`config.mk`:
```
export PLATFORM = ihp-sg13g2
export DESIGN_NAME = sap1_accumulator_stage_flat
export DESIGN_NICKNAME = d
export VERILOG_FILES = /design/src/rtl/sap1_accumulator_stage_if.sv /design/src/rtl/sap1_accumulator_stage.sv /design/src/flat_wrapper.sv
export SDC_FILE = /design/constraint.sdc
export NUM_CORES = 1
export LEC_CHECK = 0
export BUFFER_PORTS_ARGS = -buffer_cell sg13g2_buf_4
export CAP_MARGIN = 5
export CELL_PAD_IN_SITES_DETAIL_PLACEMENT = 1
export CELL_PAD_IN_SITES_GLOBAL_PLACEMENT = 1
export CORE_ASPECT_RATIO = 1.1
export CORE_MARGIN = 20
export CORE_UTILIZATION = 31
export CTS_CLUSTER_DIAMETER = 40
export DETAILED_ROUTE_END_ITERATION = 10
export PLACE_DENSITY_LB_ADDON = 0.1
export SYNTH_ARGS = -nofsm -noshare
export SYNTH_HDL_FRONTEND = slang
export SYNTH_SLANG_ARGS = --single-unit
```
`constraint.sdc`:
```
create_clock -name clk -period 0.8 [get_ports clk]
set_clock_uncertainty 0.05 [all_clocks]
set_input_delay 0.08 -clock clk [delete_from_list [all_inputs] [get_ports clk]]
set_output_delay 0.08 -clock clk [all_outputs]
set_load 0.1 [all_outputs]
```
`src/rtl/sap1_accumulator_stage_if.sv`:
```
// Signal bundle between the SAP-1 accumulator stage, the W-bus and the external adder.
// The sub port exists only when SAP1_ACC_SUBTRACT_EN is defined.
interface sap1_accumulator_stage_if #(
  parameter int WIDTH = 8
);
  logic [WIDTH-1:0] bus_in;
  logic             load_a;
  logic             load_b;
  logic             add_start;
  logic             out_en;
  logic [WIDTH-1:0] adder_s;
  logic             adder_carry;
`ifdef SAP1_ACC_SUBTRACT_EN
  logic             sub;
`endif
  logic [WIDTH-1:0] adder_a;
  logic [WIDTH-1:0] adder_b;
  logic [WIDTH-1:0] bus_out;
  logic             bus_drive;
  logic [WIDTH-1:0] acc;
  logic             carry_flag;
  logic             zero_flag;
  logic             busy;
  logic             done;

`ifdef SAP1_ACC_SUBTRACT_EN
  modport master (
    output bus_in, load_a, load_b, add_start, out_en, adder_s, adder_carry, sub,
    input  adder_a, adder_b, bus_out, bus_drive, acc, carry_flag, zero_flag, busy, done
  );
  modport slave (
    input  bus_in, load_a, load_b, add_start, out_en, adder_s, adder_carry, sub,
    output adder_a, adder_b, bus_out, bus_drive, acc, carry_flag, zero_flag, busy, done
  );
`else
  modport master (
    output bus_in, load_a, load_b, add_start, out_en, adder_s, adder_carry,
    input  adder_a, adder_b, bus_out, bus_drive, acc, carry_flag, zero_flag, busy, done
  );
  modport slave (
    input  bus_in, load_a, load_b, add_start, out_en, adder_s, adder_carry,
    output adder_a, adder_b, bus_out, bus_drive, acc, carry_flag, zero_flag, busy, done
  );
`endif
endinterface

```
`src/rtl/sap1_accumulator_stage.sv`:
```
// SAP-1 operand stage: A/B registers feeding an external adder, 2-cycle add writeback,
// carry/zero flags. Optional subtract mode enabled by defining SAP1_ACC_SUBTRACT_EN.
module sap1_accumulator_stage #(
  parameter int WIDTH = 8
) (
  input logic                     clk,
  input logic                     rst,
  sap1_accumulator_stage_if.slave io
);

  typedef enum logic {
    IDLE = 1'b0,
    EXEC = 1'b1
  } state_e;

  state_e           state_q, state_d;
  logic [WIDTH-1:0] a_q, a_d;
  logic [WIDTH-1:0] b_q, b_d;
  logic             carry_q, carry_d;
  logic             zero_q, zero_d;
  logic             done_q, done_d;
`ifdef SAP1_ACC_SUBTRACT_EN
  logic             sub_q, sub_d;
`endif

  // NOTE: every next-state signal gets its hold value first so no path infers a latch.
  always_comb begin
    state_d = state_q;
    a_d     = a_q;
    b_d     = b_q;
    carry_d = carry_q;
    zero_d  = zero_q;
    done_d  = 1'b0;
`ifdef SAP1_ACC_SUBTRACT_EN
    sub_d   = sub_q;
`endif
    case (state_q)
      IDLE: begin
        if (io.load_a) a_d = io.bus_in;
        if (io.load_b) b_d = io.bus_in;
        // A load in the same cycle as add_start wins; the add request is dropped.
        if (io.add_start && !io.load_a && !io.load_b) begin
          state_d = EXEC;
`ifdef SAP1_ACC_SUBTRACT_EN
          sub_d   = io.sub;
`endif
        end
      end
      EXEC: begin
        a_d     = io.adder_s;
        zero_d  = (io.adder_s == '0);
`ifdef SAP1_ACC_SUBTRACT_EN
        // A + (-0) never carries out, yet subtracting zero never borrows.
        carry_d = io.adder_carry | (sub_q && (b_q == '0));
`else
        carry_d = io.adder_carry;
`endif
        done_d  = 1'b1;
        state_d = IDLE;
      end
      default: state_d = IDLE;
    endcase
  end

  // NOTE: sequential state uses non-blocking assignments so all registers update together.
  always_ff @(posedge clk) begin
    if (rst) begin
      state_q <= IDLE;
      a_q     <= '0;
      b_q     <= '0;
      carry_q <= 1'b0;
      zero_q  <= 1'b0;
      done_q  <= 1'b0;
`ifdef SAP1_ACC_SUBTRACT_EN
      sub_q   <= 1'b0;
`endif
    end else begin
      state_q <= state_d;
      a_q     <= a_d;
      b_q     <= b_d;
      carry_q <= carry_d;
      zero_q  <= zero_d;
      done_q  <= done_d;
`ifdef SAP1_ACC_SUBTRACT_EN
      sub_q   <= sub_d;
`endif
    end
  end

  assign io.adder_a    = a_q;
`ifdef SAP1_ACC_SUBTRACT_EN
  assign io.adder_b    = (state_q == EXEC && sub_q) ? ('0 - b_q) : b_q;
`else
  assign io.adder_b    = b_q;
`endif
  assign io.bus_out    = io.out_en ? a_q : '0;
  assign io.bus_drive  = io.out_en;
  assign io.acc        = a_q;
  assign io.carry_flag = carry_q;
  assign io.zero_flag  = zero_q;
  assign io.busy       = (state_q == EXEC);
  assign io.done       = done_q;

endmodule

```
`src/flat_wrapper.sv`:
```
// flat-port wrapper written by rule: the top's interface ports become plain ports
module sap1_accumulator_stage_flat 
#(
  parameter int WIDTH = 8
)
  (clk, rst, io_bus_in, io_load_a, io_load_b, io_add_start, io_out_en, io_adder_s, io_adder_carry, io_adder_a, io_adder_b, io_bus_out, io_bus_drive, io_acc, io_carry_flag, io_zero_flag, io_busy, io_done);
  sap1_accumulator_stage_if #(.WIDTH(WIDTH)) io_i ();
  input logic clk;
  input logic rst;
  input wire logic [$bits(io_i.bus_in)-1:0] io_bus_in;
  input wire logic [$bits(io_i.load_a)-1:0] io_load_a;
  input wire logic [$bits(io_i.load_b)-1:0] io_load_b;
  input wire logic [$bits(io_i.add_start)-1:0] io_add_start;
  input wire logic [$bits(io_i.out_en)-1:0] io_out_en;
  input wire logic [$bits(io_i.adder_s)-1:0] io_adder_s;
  input wire logic [$bits(io_i.adder_carry)-1:0] io_adder_carry;
  output wire logic [$bits(io_i.adder_a)-1:0] io_adder_a;
  output wire logic [$bits(io_i.adder_b)-1:0] io_adder_b;
  output wire logic [$bits(io_i.bus_out)-1:0] io_bus_out;
  output wire logic [$bits(io_i.bus_drive)-1:0] io_bus_drive;
  output wire logic [$bits(io_i.acc)-1:0] io_acc;
  output wire logic [$bits(io_i.carry_flag)-1:0] io_carry_flag;
  output wire logic [$bits(io_i.zero_flag)-1:0] io_zero_flag;
  output wire logic [$bits(io_i.busy)-1:0] io_busy;
  output wire logic [$bits(io_i.done)-1:0] io_done;
  assign io_i.bus_in = io_bus_in;
  assign io_i.load_a = io_load_a;
  assign io_i.load_b = io_load_b;
  assign io_i.add_start = io_add_start;
  assign io_i.out_en = io_out_en;
  assign io_i.adder_s = io_adder_s;
  assign io_i.adder_carry = io_adder_carry;
  assign io_adder_a = io_i.adder_a;
  assign io_adder_b = io_i.adder_b;
  assign io_bus_out = io_i.bus_out;
  assign io_bus_drive = io_i.bus_drive;
  assign io_acc = io_i.acc;
  assign io_carry_flag = io_i.carry_flag;
  assign io_zero_flag = io_i.zero_flag;
  assign io_busy = io_i.busy;
  assign io_done = io_i.done;
  sap1_accumulator_stage #(.WIDTH(WIDTH)) u_core (.clk(clk), .rst(rst), .io(io_i));
endmodule
```
== Word level (Yosys, flattened, before mapping) ==
Cells that the tools add are included.
Operators by class
  reductions and logical operators: 6
  equal/unequal tests: 1
  bitwise operators: 1
  mux-type cells: 6
Operators with widths (number)
  8-bit 2-to-1 mux: 2
  8-bit one-hot mux with 2 select lines: 1
  8-bit logical NOT: 1
  1-bit logical AND: 2
  1-bit logical NOT: 2
  1-bit 2-to-1 mux: 2
  2-bit inequality test, second input constant: 1
  1-bit one-hot mux with 2 select lines: 1
  2-bit AND reduction: 1
  1-bit NOT: 1
Word-level totals
  output and inout bits: 37
  register bits: 20
  logic and storage cells: 20
  bits of input ports: 23

== Logic depth before layout (Yosys ltp) ==
Gate-level depths: netlist of run 1.
  depth after elaboration: 5
  mapped depth: 4
  gate-level depth less buffers: 3

== Worst setup path before layout of run 1 ==
OpenSTA, ideal clock, no wires.
  path kind: flip-flop to flip-flop
  start: register u_core.state_q, in the netlist u_core.io.busy
  end: register u_core.carry_q, in the netlist u_core.io.carry_flag
  setup time: 0.124 ns
  data arrival time: 0.870 ns
  period minus slack after synthesis: 1.044 ns
  data required time: 0.626 ns
  path buffers: 1
  slack: -0.244 ns
  cell stages (with the launch flop): 4
  path through: dfrbpq_1 buf_4 nand2b_1 a21oi_1
RTL lines
  start: declaration: line sap1_accumulator_stage.sv:16  | state_e state_q, state_d;
  start signal: assignment: line sap1_accumulator_stage.sv:78  | state_q <= state_d;
  end signal: assignment: line sap1_accumulator_stage.sv:81  | carry_q <= carry_d;
  end: declaration: line sap1_accumulator_stage.sv:19  | logic carry_q, carry_d;

== Worst setup path in the final report of run 1 ==
  start: register u_core.state_q, in the netlist u_core.io.busy
  end: register u_core.a_q[5], in the netlist u_core.io.acc[5]
Between the ends
  word-level cells in the longest chain between the ends: 2
  elaborated cells on any way between the ends: 3
  classes of those cells: eq/ne: 1; mux: 1; bitwise: 1
Ends and longest elaborated chain
  1-bit NOT (no line)
  8-bit one-hot mux with 2 select lines / 2-bit inequality test (equally long branches)
  end signal: assignment: line sap1_accumulator_stage.sv:69  | a_q <= '0;
  end signal: assignment: line sap1_accumulator_stage.sv:79  | a_q <= a_d;
  end: declaration: line sap1_accumulator_stage.sv:17  | logic [WIDTH-1:0] a_q, a_d;
Parallel ways exist; a longest one is shown, timed or not.
A chain may end at the register's enable or synchronous reset.

==> results.toml, run 1 <==
[floorplan]
die-area_um2 = 14000
placementRows = 20
coreArea_um2 = 5620
die_w_um = 115
taps = 0
pin_count = 60
dieHeight_um = 122
initial_core_util_pct = 33.7

[routing]
vias_per_cell = 4.79
dr_wl_metal3_um = 2290
vias = 958
routedWlPerCell_um = 27.0
routed_wirelength_um = 5390
route.detailed.drc = 0
wl_metal2_um = 3090
wl_metal4_um = 6
final_antenna_net_count = 0
firstDrtPassIters = 4
drt_iter0_drc = 27

[clock_tree]
clk_pin_slew_ps = 40
insertion_delay_ps = 190
cts_buffers = 5
cts_root_buf = "buf_4"
htreeDepth = 2
clock_tree.buffer_depth = 2
cts.sinks = 20
cts_tree = "done"

[timing]
final.period_utilization_pct = 97.5
max_freq_mhz = 1280
drv_slew = 0
slew_headroom_pct = 93.6
tightest_slew_ps = 160
hold_violations = 0
setup_viol = 0
fin_hold_ws_ps = 10.6
rsz0062_at_grt = "yes"
fin_crit_ps = 780
fin_ws_ps = 20.2
drv_fanout = 0

[finish]
area_growth_pct = 69.8
fin_nets = 223
drive_above_1_share_pct = 46.5
diodes = 0

[placed_design]
pre_cts_slack_ps = 26.8
hpwl_um = 4400
gp_congestion = 0.520
portBuffers = 59

[global_routing]
grt_usage_pct = 5.24
antenna_found_initial = 0
gr-total-overflow = 0
grt_pass1_vias = 1044
grt_pass1_wl_um = 7550
grt_max_degree = 9

[critical_path]
cp-end-kind = "flop"
crit_type = "flop to flop"
crit_path_start_kind = "flop"
crit_buf_inv = 2
path_max_fanout = 7
arrival_ps = 800
r2r-start = "u_core.io.busy$_SDFF_PP0_"
crit_family = "flip-flops"
reg2reg_depth = 5
cp_data_required_time_ps = 820
slowest_stage = "dfrbpq_2"
crit_chain = "buf_8 > buf_8 > nand2b_1 > o21ai_1 > nor2_1"
cpPeakStageDelay_ps = 250
crit_top_cell = "buf_8"
r2r_slack_ps = 20
r2r_end = "u_core.io.acc[5]$_SDFFE_PP0P_"

[pwr]
swShare_pct = 27.4
p_switching_uw = 730
power.density_nw_per_um2 = 829
max-vdd-ir-drop_v = 0.0111
p_leak_nw = 160
p_seq_share_pct = 54.3
pwr-share-clk_pct = 18.6
intPower_mw = 1.94
pwr-share-comb_pct = 27.1

[worst_hold_path]
hold_class = "input port to flop"
hold_path_depth = 2
min_to = "u_core.io.acc[6]$_SDFFE_PP0P_"
hp-start = "rst"

[yosys]
synth_top_flop_cell = "dfrbpq_1"
yosysMostFrequentCell = "dfrbpq_1"
netlist_top_cells_area = "dfrbpq_1 (52%), mux2_1 (7.7%), nand2_1 (6.5%)"
netlist_top_cells_count = "dfrbpq_1 (20), nand2_1 (17)"
yosysTopAreaCell = "dfrbpq_1"
synth_area_um2 = 1900
synth_cell_types = 20
ys_warn_count = 1
syn_avg_cell_area_um2 = 16.9
synth_cells = 112
ys_ff_latch = 20
ys_seq_area_share_pct = 51.7
yosys.area.top_type_share_pct = 51.7

[status]
status = "completed"

[run]
maxCapViolations = 0
-- power groups by stage --
| stage | Sequential [mW] | Combinational [mW] | Clock (mW) |
|---|---|---|---|
| after floorplan | 1.63 | 0.303 | 0 |
| after global placement | 1.46 | 0.667 | 0 |
| after detailed placement | 1.47 | 0.674 | 0 |
| after CTS | 1.45 | 0.698 | 0.511 |
| after global routing | 1.45 | 0.756 | 0.553 |
| final | 1.45 | 0.723 | 0.495 |
-- worst register-to-register path, stage delays in order (launching register included) --
cell and delay [ps]:
dfrbpq_2 250, buf_8 110, buf_8 70, nand2b_1 70, o21ai_1 60, nor2_1 50
-- registers in the layout, summed over array words and instances (netlist names) --
register,count
u_core.io.acc,8
u_core.io.zero_flag,1
u_core.io.carry_flag,1
u_core.io.adder_b,8
u_core.io.done,1
u_core.io.busy,1
-- how the worst max path moves through the flow --
| stage | cells past startpoint | endpoint | startpoint | slack (ps) |
|---|---|---|---|---|
| final | 5 | u_core.io.acc[5]$_SDFFE_PP0P_ | u_core.io.busy$_SDFF_PP0_ | 20 |
| after detailed placement | 5 | u_core.io.acc[1]$_SDFFE_PP0P_ | u_core.io.busy$_SDFF_PP0_ | 30 |
| after global routing | 5 | u_core.io.acc[2]$_SDFFE_PP0P_ | u_core.io.busy$_SDFF_PP0_ | -30 |
| after floorplan | 3 | u_core.io.adder_b[5]$_SDFFE_PP0P_ | u_core.io.busy$_SDFF_PP0_ | -50 |
| after global placement | 4 | u_core.io.acc[7]$_SDFFE_PP0P_ | u_core.io.busy$_SDFF_PP0_ | 50 |
| after CTS | 2 | io_bus_out[7] | u_core.io.acc[7]$_SDFFE_PP0P_ | 0.5 |
-- cells in the final DEF, fill, tap and decap left out, types with 2 or more instances in the layout --
master	netlist	layout
tiehi	1	20
nand2b_1	9	9
o21ai_1	8	8
nand2_1	17	16
dlygate4sd3_1	0	3
and2_2	0	8
nor4_1	2	2
dfrbpq_1	20	10
buf_16	1	2
dfrbpq_2	0	10
buf_8	0	12
nor2_1	8	8
buf_1	9	10
buf_4	2	55
nor2b_2	1	2
a21oi_1	9	9
mux2_1	8	8
-- cells by family (layout without fill, tap and decap cells) --
family          after synthesis  after routing  synth area share, %
compound gates               17             17                 8.13
other cells                   1             20                0.383
simple gates                 52             52                 23.8
mux                           8              8                 7.66
flops                        20             20                 51.7
buf+inv                      14             83                 8.33
-- what timing repair did --
item | 4_1_cts | 5_1_grt
setup buffers | 0 | 7
setup endpoints to repair | 5 | 14
hold buffers | 3 | 0
resized for setup | 9 | 11
endpoints found under the hold margin | 2 | 0
-- metal layers --
layer	up-vias	part of all wire, %	track usage (%)
Metal5	-	0	0
Metal3	2	42	7.85
Metal4	0	0.11	0
Metal1	532	-	-
Metal2	424	57	13.8
-- layout make-up --
class                   count  area [um^2]
fillers                   379         2410
repair buffers             76         1220
flip-flops and latches     20          998
multi-input cells          77          773
tie cells                  20          145
clock buffers               7         87.1
-- through the flow --
step	TNS [ps]	cells	cell area (um^2)	total power, mW	utilization, %
after floorplan	-396	131	2100	1.94	-
after global placement	0	183	2830	2.13	50.4
after detailed placement	0	183	2830	2.14	50.4
after CTS	0	193	3030	2.66	53.9
after global routing	-88.0	200	3220	2.76	57.2
final	0	200	3220	2.67	57.2
(Power assumes the default switching activity.)
==> inputs of run 2 (changes only) <==
Settings changed: CORE_MARGIN 20 to not set, SKIP_LAST_GASP set to 1.
==> run 2 against run 1 <==
Effect of this change: cell count increased by 1.5%; worst hold slack barely moved; sequential power is essentially flat; register-to-register slack barely moved; routed wire length fell by 8.1%; flip-flop and latch count is the same; non-clock buffer count is 2 higher; global-route usage is 0.34 points higher; power down 0.11%; cell area decreased by 1.6%; combinational power shrank 2%; via count down 0.73%; highest routed layer unchanged.
==> results.toml, run 2 (synthesis results as in run 1) <==
[critical_path]
cp-end-kind = "flop"
reg2reg_depth = 4
cpPeakStageDelay_ps = 230
slowest_stage = "dfrbpq_2"
startpoint = "u_core.io.busy$_SDFF_PP0_"
crit_path_start_kind = "flop"
crit_chain = "buf_1 > nand2b_2 > nand2_1 > a21oi_1"
r2r_slack_ps = 20
crit_type = "flop to flop"
path_max_fanout = 8
arrival_ps = 810
r2r-start = "u_core.io.busy$_SDFF_PP0_"
cp_data_required_time_ps = 820

[finish]
multi_input_area_um2 = 769
stdcell_area_um2 = 3170
diodes = 0
final_common_cell = "buf_4"
drive_above_1_share_pct = 44.3
layout.area.seq_um2 = 998
most-common-layout-cells = "buf_4 (55), tiehi (20), nand2_1 (16), buf_1 (16), buf_8 (13)"
fillers = 409
utilization_pct = 54.0
area_growth_pct = 67.0
fin_nets = 225

[placed_design]
place_area_um2 = 2850
hpwl_um = 4140
gp_congestion = 0.502
portBuffers = 59

[clock_tree]
htreeDepth = 2
insertion_delay_ps = 190
cts_root_buf = "buf_4"
cts_buffers = 5
clk_pin_slew_ps = 40
clock_tree.buffer_depth = 2
cts_tree = "done"
cts.sinks = 20

[global_routing]
grt_use_metal4_pct = 0
antenna_found_initial = 0
grt_usage_pct = 5.57
grt_pass1_vias = 1016
grt_util_metal3_pct = 7.92
grt_pass1_wl_um = 7420
grt_use_metal2_pct = 15.4
grt.busiest_layer = "Metal2"
gr-total-overflow = 0
grt_max_degree = 9

[worst_hold_path]
hold_class = "input port to flop"
hp-start = "io_adder_carry"
hold_path_depth = 3

[status]
status = "completed"

[pwr]
p_total_mw = 2.66
p_leak_nw = 177
power.density_nw_per_um2 = 841
max-vdd-ir-drop_v = 0.00707

[timing]
drv_slew = 0
slew_headroom_pct = 91.4
hold_violations = 0
max_freq_mhz = 1280
rsz0062_at_grt = "yes"
final.period_utilization_pct = 98.0
setup_viol = 0
fin_crit_ps = 784
drv_fanout = 0
tightest_slew_ps = 216

[floorplan]
coreArea_um2 = 5870
die-area_um2 = 12800
placementRows = 21
taps = 0
dieHeight_um = 117
pin_count = 60
die_w_um = 110
initial_core_util_pct = 32.3

[routing]
routed_wirelength_um = 4960
routedWlPerCell_um = 24.4
firstDrtPassIters = 3
vias_per_cell = 4.68
route.detailed.drc = 0
drt_iter0_drc = 31
final_antenna_net_count = 0
vias = 951

[run]
maxCapViolations = 0
-- run 2: routing by layer --
layer	wire length, um	up-vias
Metal4	16	0
Metal3	1950	2
Metal5	0	-
Metal1	-	538
Metal2	2990	411
-- run 2: final cells by class --
| class | instances | area share, % |
|---|---|---|
| flip-flops and latches | 20 | 31.5 |
| clock buffers | 8 | 2.98 |
| tie cells | 20 | 4.58 |
| repair buffers | 78 | 36.6 |
| multi-input cells | 77 | 24.3 |
-- run 2: per-stage QoR --
stage	hold slack, ps	setup TNS [ps]	instances	worst slack [ps]
5_1_grt	1.66	-241	203	-33.9
3_3_place_gp	185	0	185	75.6
4_1_cts	2.91	0	197	0.0991
2_1_floorplan	121	-396	131	-45.3
3_5_place_dp	183	0	185	22.8
6_report	10.6	0	203	16.1
-- run 2: worst paths after layout --
path                                                           to
worst max-delay path            u_core.io.adder_b[3]$_SDFFE_PP0P_
worst max register to register  u_core.io.adder_b[3]$_SDFFE_PP0P_
worst min-delay path            u_core.io.carry_flag$_SDFFE_PP0P_
worst min register to register  u_core.io.adder_b[0]$_SDFFE_PP0P_
-- run 2: timing repair --
action	CTS	global route
setup buffers	2	7
hold buffers	2	0
endpoints found under the hold margin	3	0
resized for setup	7	7
pin swaps	0	0
setup endpoints to repair	7	18
-- run 2: worst max-delay path: cells and delay by family (launching register included) --
family                 cells  cell delay, ps
and+or+nand+nor            2             240
DFF                        1             230
buffers and inverters      1              80
AOI/OAI and AO/OA          1              60
-- run 2: where the power goes --
part	switching, mW	total (mW)	internal, mW
Sequential	0.0285	1.45	1.42
Clock	0.233	0.505	0.272
Combinational	0.459	0.710	0.251
Total	0.721	2.66	1.94
==> inputs of run 3 (changes only) <==
Settings changed: ABC_AREA set to 1.
==> run 3 against run 2 <==
Effect of this change: cell count increased by 5.9%; fmax rose by 3.3%; critical path depth fell by 1; sequential power is essentially flat; global-route usage is essentially flat.
==> results.toml, run 3 <==
[yosys]
ys_warn_count = 1
ys_ff_latch = 20
synth_area_um2 = 1960
synth_top_flop_cell = "dfrbpq_1"
syn_avg_cell_area_um2 = 15.2
ys_seq_area_share_pct = 50.1
synth_cells = 129
yosys.area.top_type_share_pct = 50.1
synth_cell_types = 20
yosysMostFrequentCell = "nor2_1"
yosysTopAreaCell = "dfrbpq_1"
netlist_top_cells_area = "dfrbpq_1 (50%), nor2_1 (12%), nor3_1 (7.0%)"
netlist_top_cells_count = "nor2_1 (31), dfrbpq_1 (20), nor3_1 (15)"

[global_routing]
grt_pass1_wl_um = 7680
grt_use_metal2_pct = 14.7
grt_max_degree = 9
grt_use_metal4_pct = 0
grt_util_metal3_pct = 8.38
gr-total-overflow = 0
grt.busiest_layer = "Metal2"
antenna_found_initial = 0
grt_pass1_vias = 1097
grt_usage_pct = 5.57

[floorplan]
initial_core_util_pct = 32.7
dieHeight_um = 118
coreArea_um2 = 5980
die_w_um = 111
pin_count = 60
taps = 0
placementRows = 21
die-area_um2 = 13100

[clock_tree]
clk_pin_slew_ps = 40
clock_tree.buffer_depth = 2
cts_buffers = 5
cts_root_buf = "buf_4"
htreeDepth = 2
cts.sinks = 20
insertion_delay_ps = 190
cts_tree = "done"

[routing]
vias = 972
vias_per_cell = 4.52
routed_wirelength_um = 5010
routedWlPerCell_um = 23.3
firstDrtPassIters = 4
drt_iter0_drc = 37
route.detailed.drc = 0
final_antenna_net_count = 0

[timing]
fin_crit_ps = 759
hold_violations = 0
fin_setup_tns_ps = 0
final.period_utilization_pct = 94.9
setup_viol = 0
slew_headroom_pct = 89.6
drv_slew = 0
max_freq_mhz = 1320
tightest_slew_ps = 260
fin_hold_ws_ps = 22.5
drv_fanout = 0
rsz0062_at_grt = "yes"

[finish]
area_growth_pct = 63.7
drive_above_1_share_pct = 48.4
fin_nets = 238
utilization_pct = 53.5
diodes = 0
final_common_cell = "buf_4"
stdcell_area_um2 = 3200
most-common-layout-cells = "buf_4 (56), nor2_1 (25), tiehi (20), nor3_1 (14), nand2_1 (13)"

[critical_path]
crit_type = "flop to primary output"
arrival_ps = 630
cp_data_required_time_ps = 670
crit_path_start_kind = "flop"
cp-end-kind = "primary output"
path_max_fanout = 4

[pwr]
power.density_nw_per_um2 = 858
p_leak_nw = 180
max-vdd-ir-drop_v = 0.00566

[placed_design]
portBuffers = 59
gp_congestion = 0.486
hpwl_um = 4180
place_area_um2 = 2920

[run]
maxCapViolations = 0

[worst_hold_path]
hold_class = "input port to flop"

[status]
status = "completed"
run 3: changes by cell type after synthesis, moves of 9 or more:
| cell | previous run | this run |
|---|---|---|
| nor3_1 | 1 | 15 |
| inv_1 | 0 | 12 |
| nand2b_1 | 9 | 0 |
| nor2_1 | 8 | 31 |
| a21oi_1 | 9 | 0 |
run 3: through the flow:
step / total power, mW / cells / worst slack, ps
3_5_place_dp: 2.23 / 201 / 17.2
3_3_place_gp: 2.22 / 201 / 49.1
5_1_grt: 2.86 / 215 / -21.4
6_report: 2.75 / 215 / 40.8
4_1_cts: 2.75 / 212 / 3.78
2_1_floorplan: 1.99 / 148 / -111
run 3: metal layers:
| metal | vias to the layer above | wire, um |
|---|---|---|
| Metal5 | - | 0 |
| Metal3 | 2 | 2040 |
| Metal1 | 576 | - |
| Metal4 | 0 | 9 |
| Metal2 | 394 | 2960 |
run 3: logic make-up after synthesis:
group	share of synthesized area, %
buf+inv	12.2
compound gates	4.17
simple gates	33.2
flops	50.1
other cells	0.371
run 3: what timing repair did:
item,in CTS,in global routing
setup endpoints to repair,1,22
hold buffers,4,1
resized for setup,1,14
endpoints found under the hold margin,2,1
setup buffers,0,2
run 3: area by class of cell:
cell class | count | area (um^2)
tie | 20 | 145
multi-input combinational | 82 | 760
clock buffer | 7 | 87.1
sequential | 20 | 996
timing repair buffer | 72 | 1100
fill | 427 | 2780
inverter | 14 | 109
run 3: final timing paths:
| path | from | end | slack, ps | depth (start not counted) |
|---|---|---|---|---|
| hold reg to reg | u_core.io.carry_flag$_SDFFE_PP0P_ | u_core.io.carry_flag$_SDFFE_PP0P_ | 260 | 2 |
| setup / recovery | u_core.io.acc[5]$_SDFFE_PP0P_ | io_bus_out[5] | 40 | 3 |
| setup reg to reg | u_core.io.busy$_SDFF_PP0_ | u_core.io.adder_b[5]$_SDFFE_PP0P_ | 50 | 5 |
| hold / removal | io_bus_in[1] | u_core.io.adder_b[1]$_SDFFE_PP0P_ | 20 | 3 |
run 3: worst max-delay path, cell delays in order (launching register included):
cell,delay (ps)
dfrbpq_2,210
nand2_1,80
inv_2,50
buf_8,100
run 3: report_power, final:
| part | internal (mW) | switching, mW |
|---|---|---|
| logic | 0.252 | 0.537 |
| registers | 1.43 | 0.0321 |
| clock network | 0.258 | 0.240 |
| total | 1.94 | 0.808 |
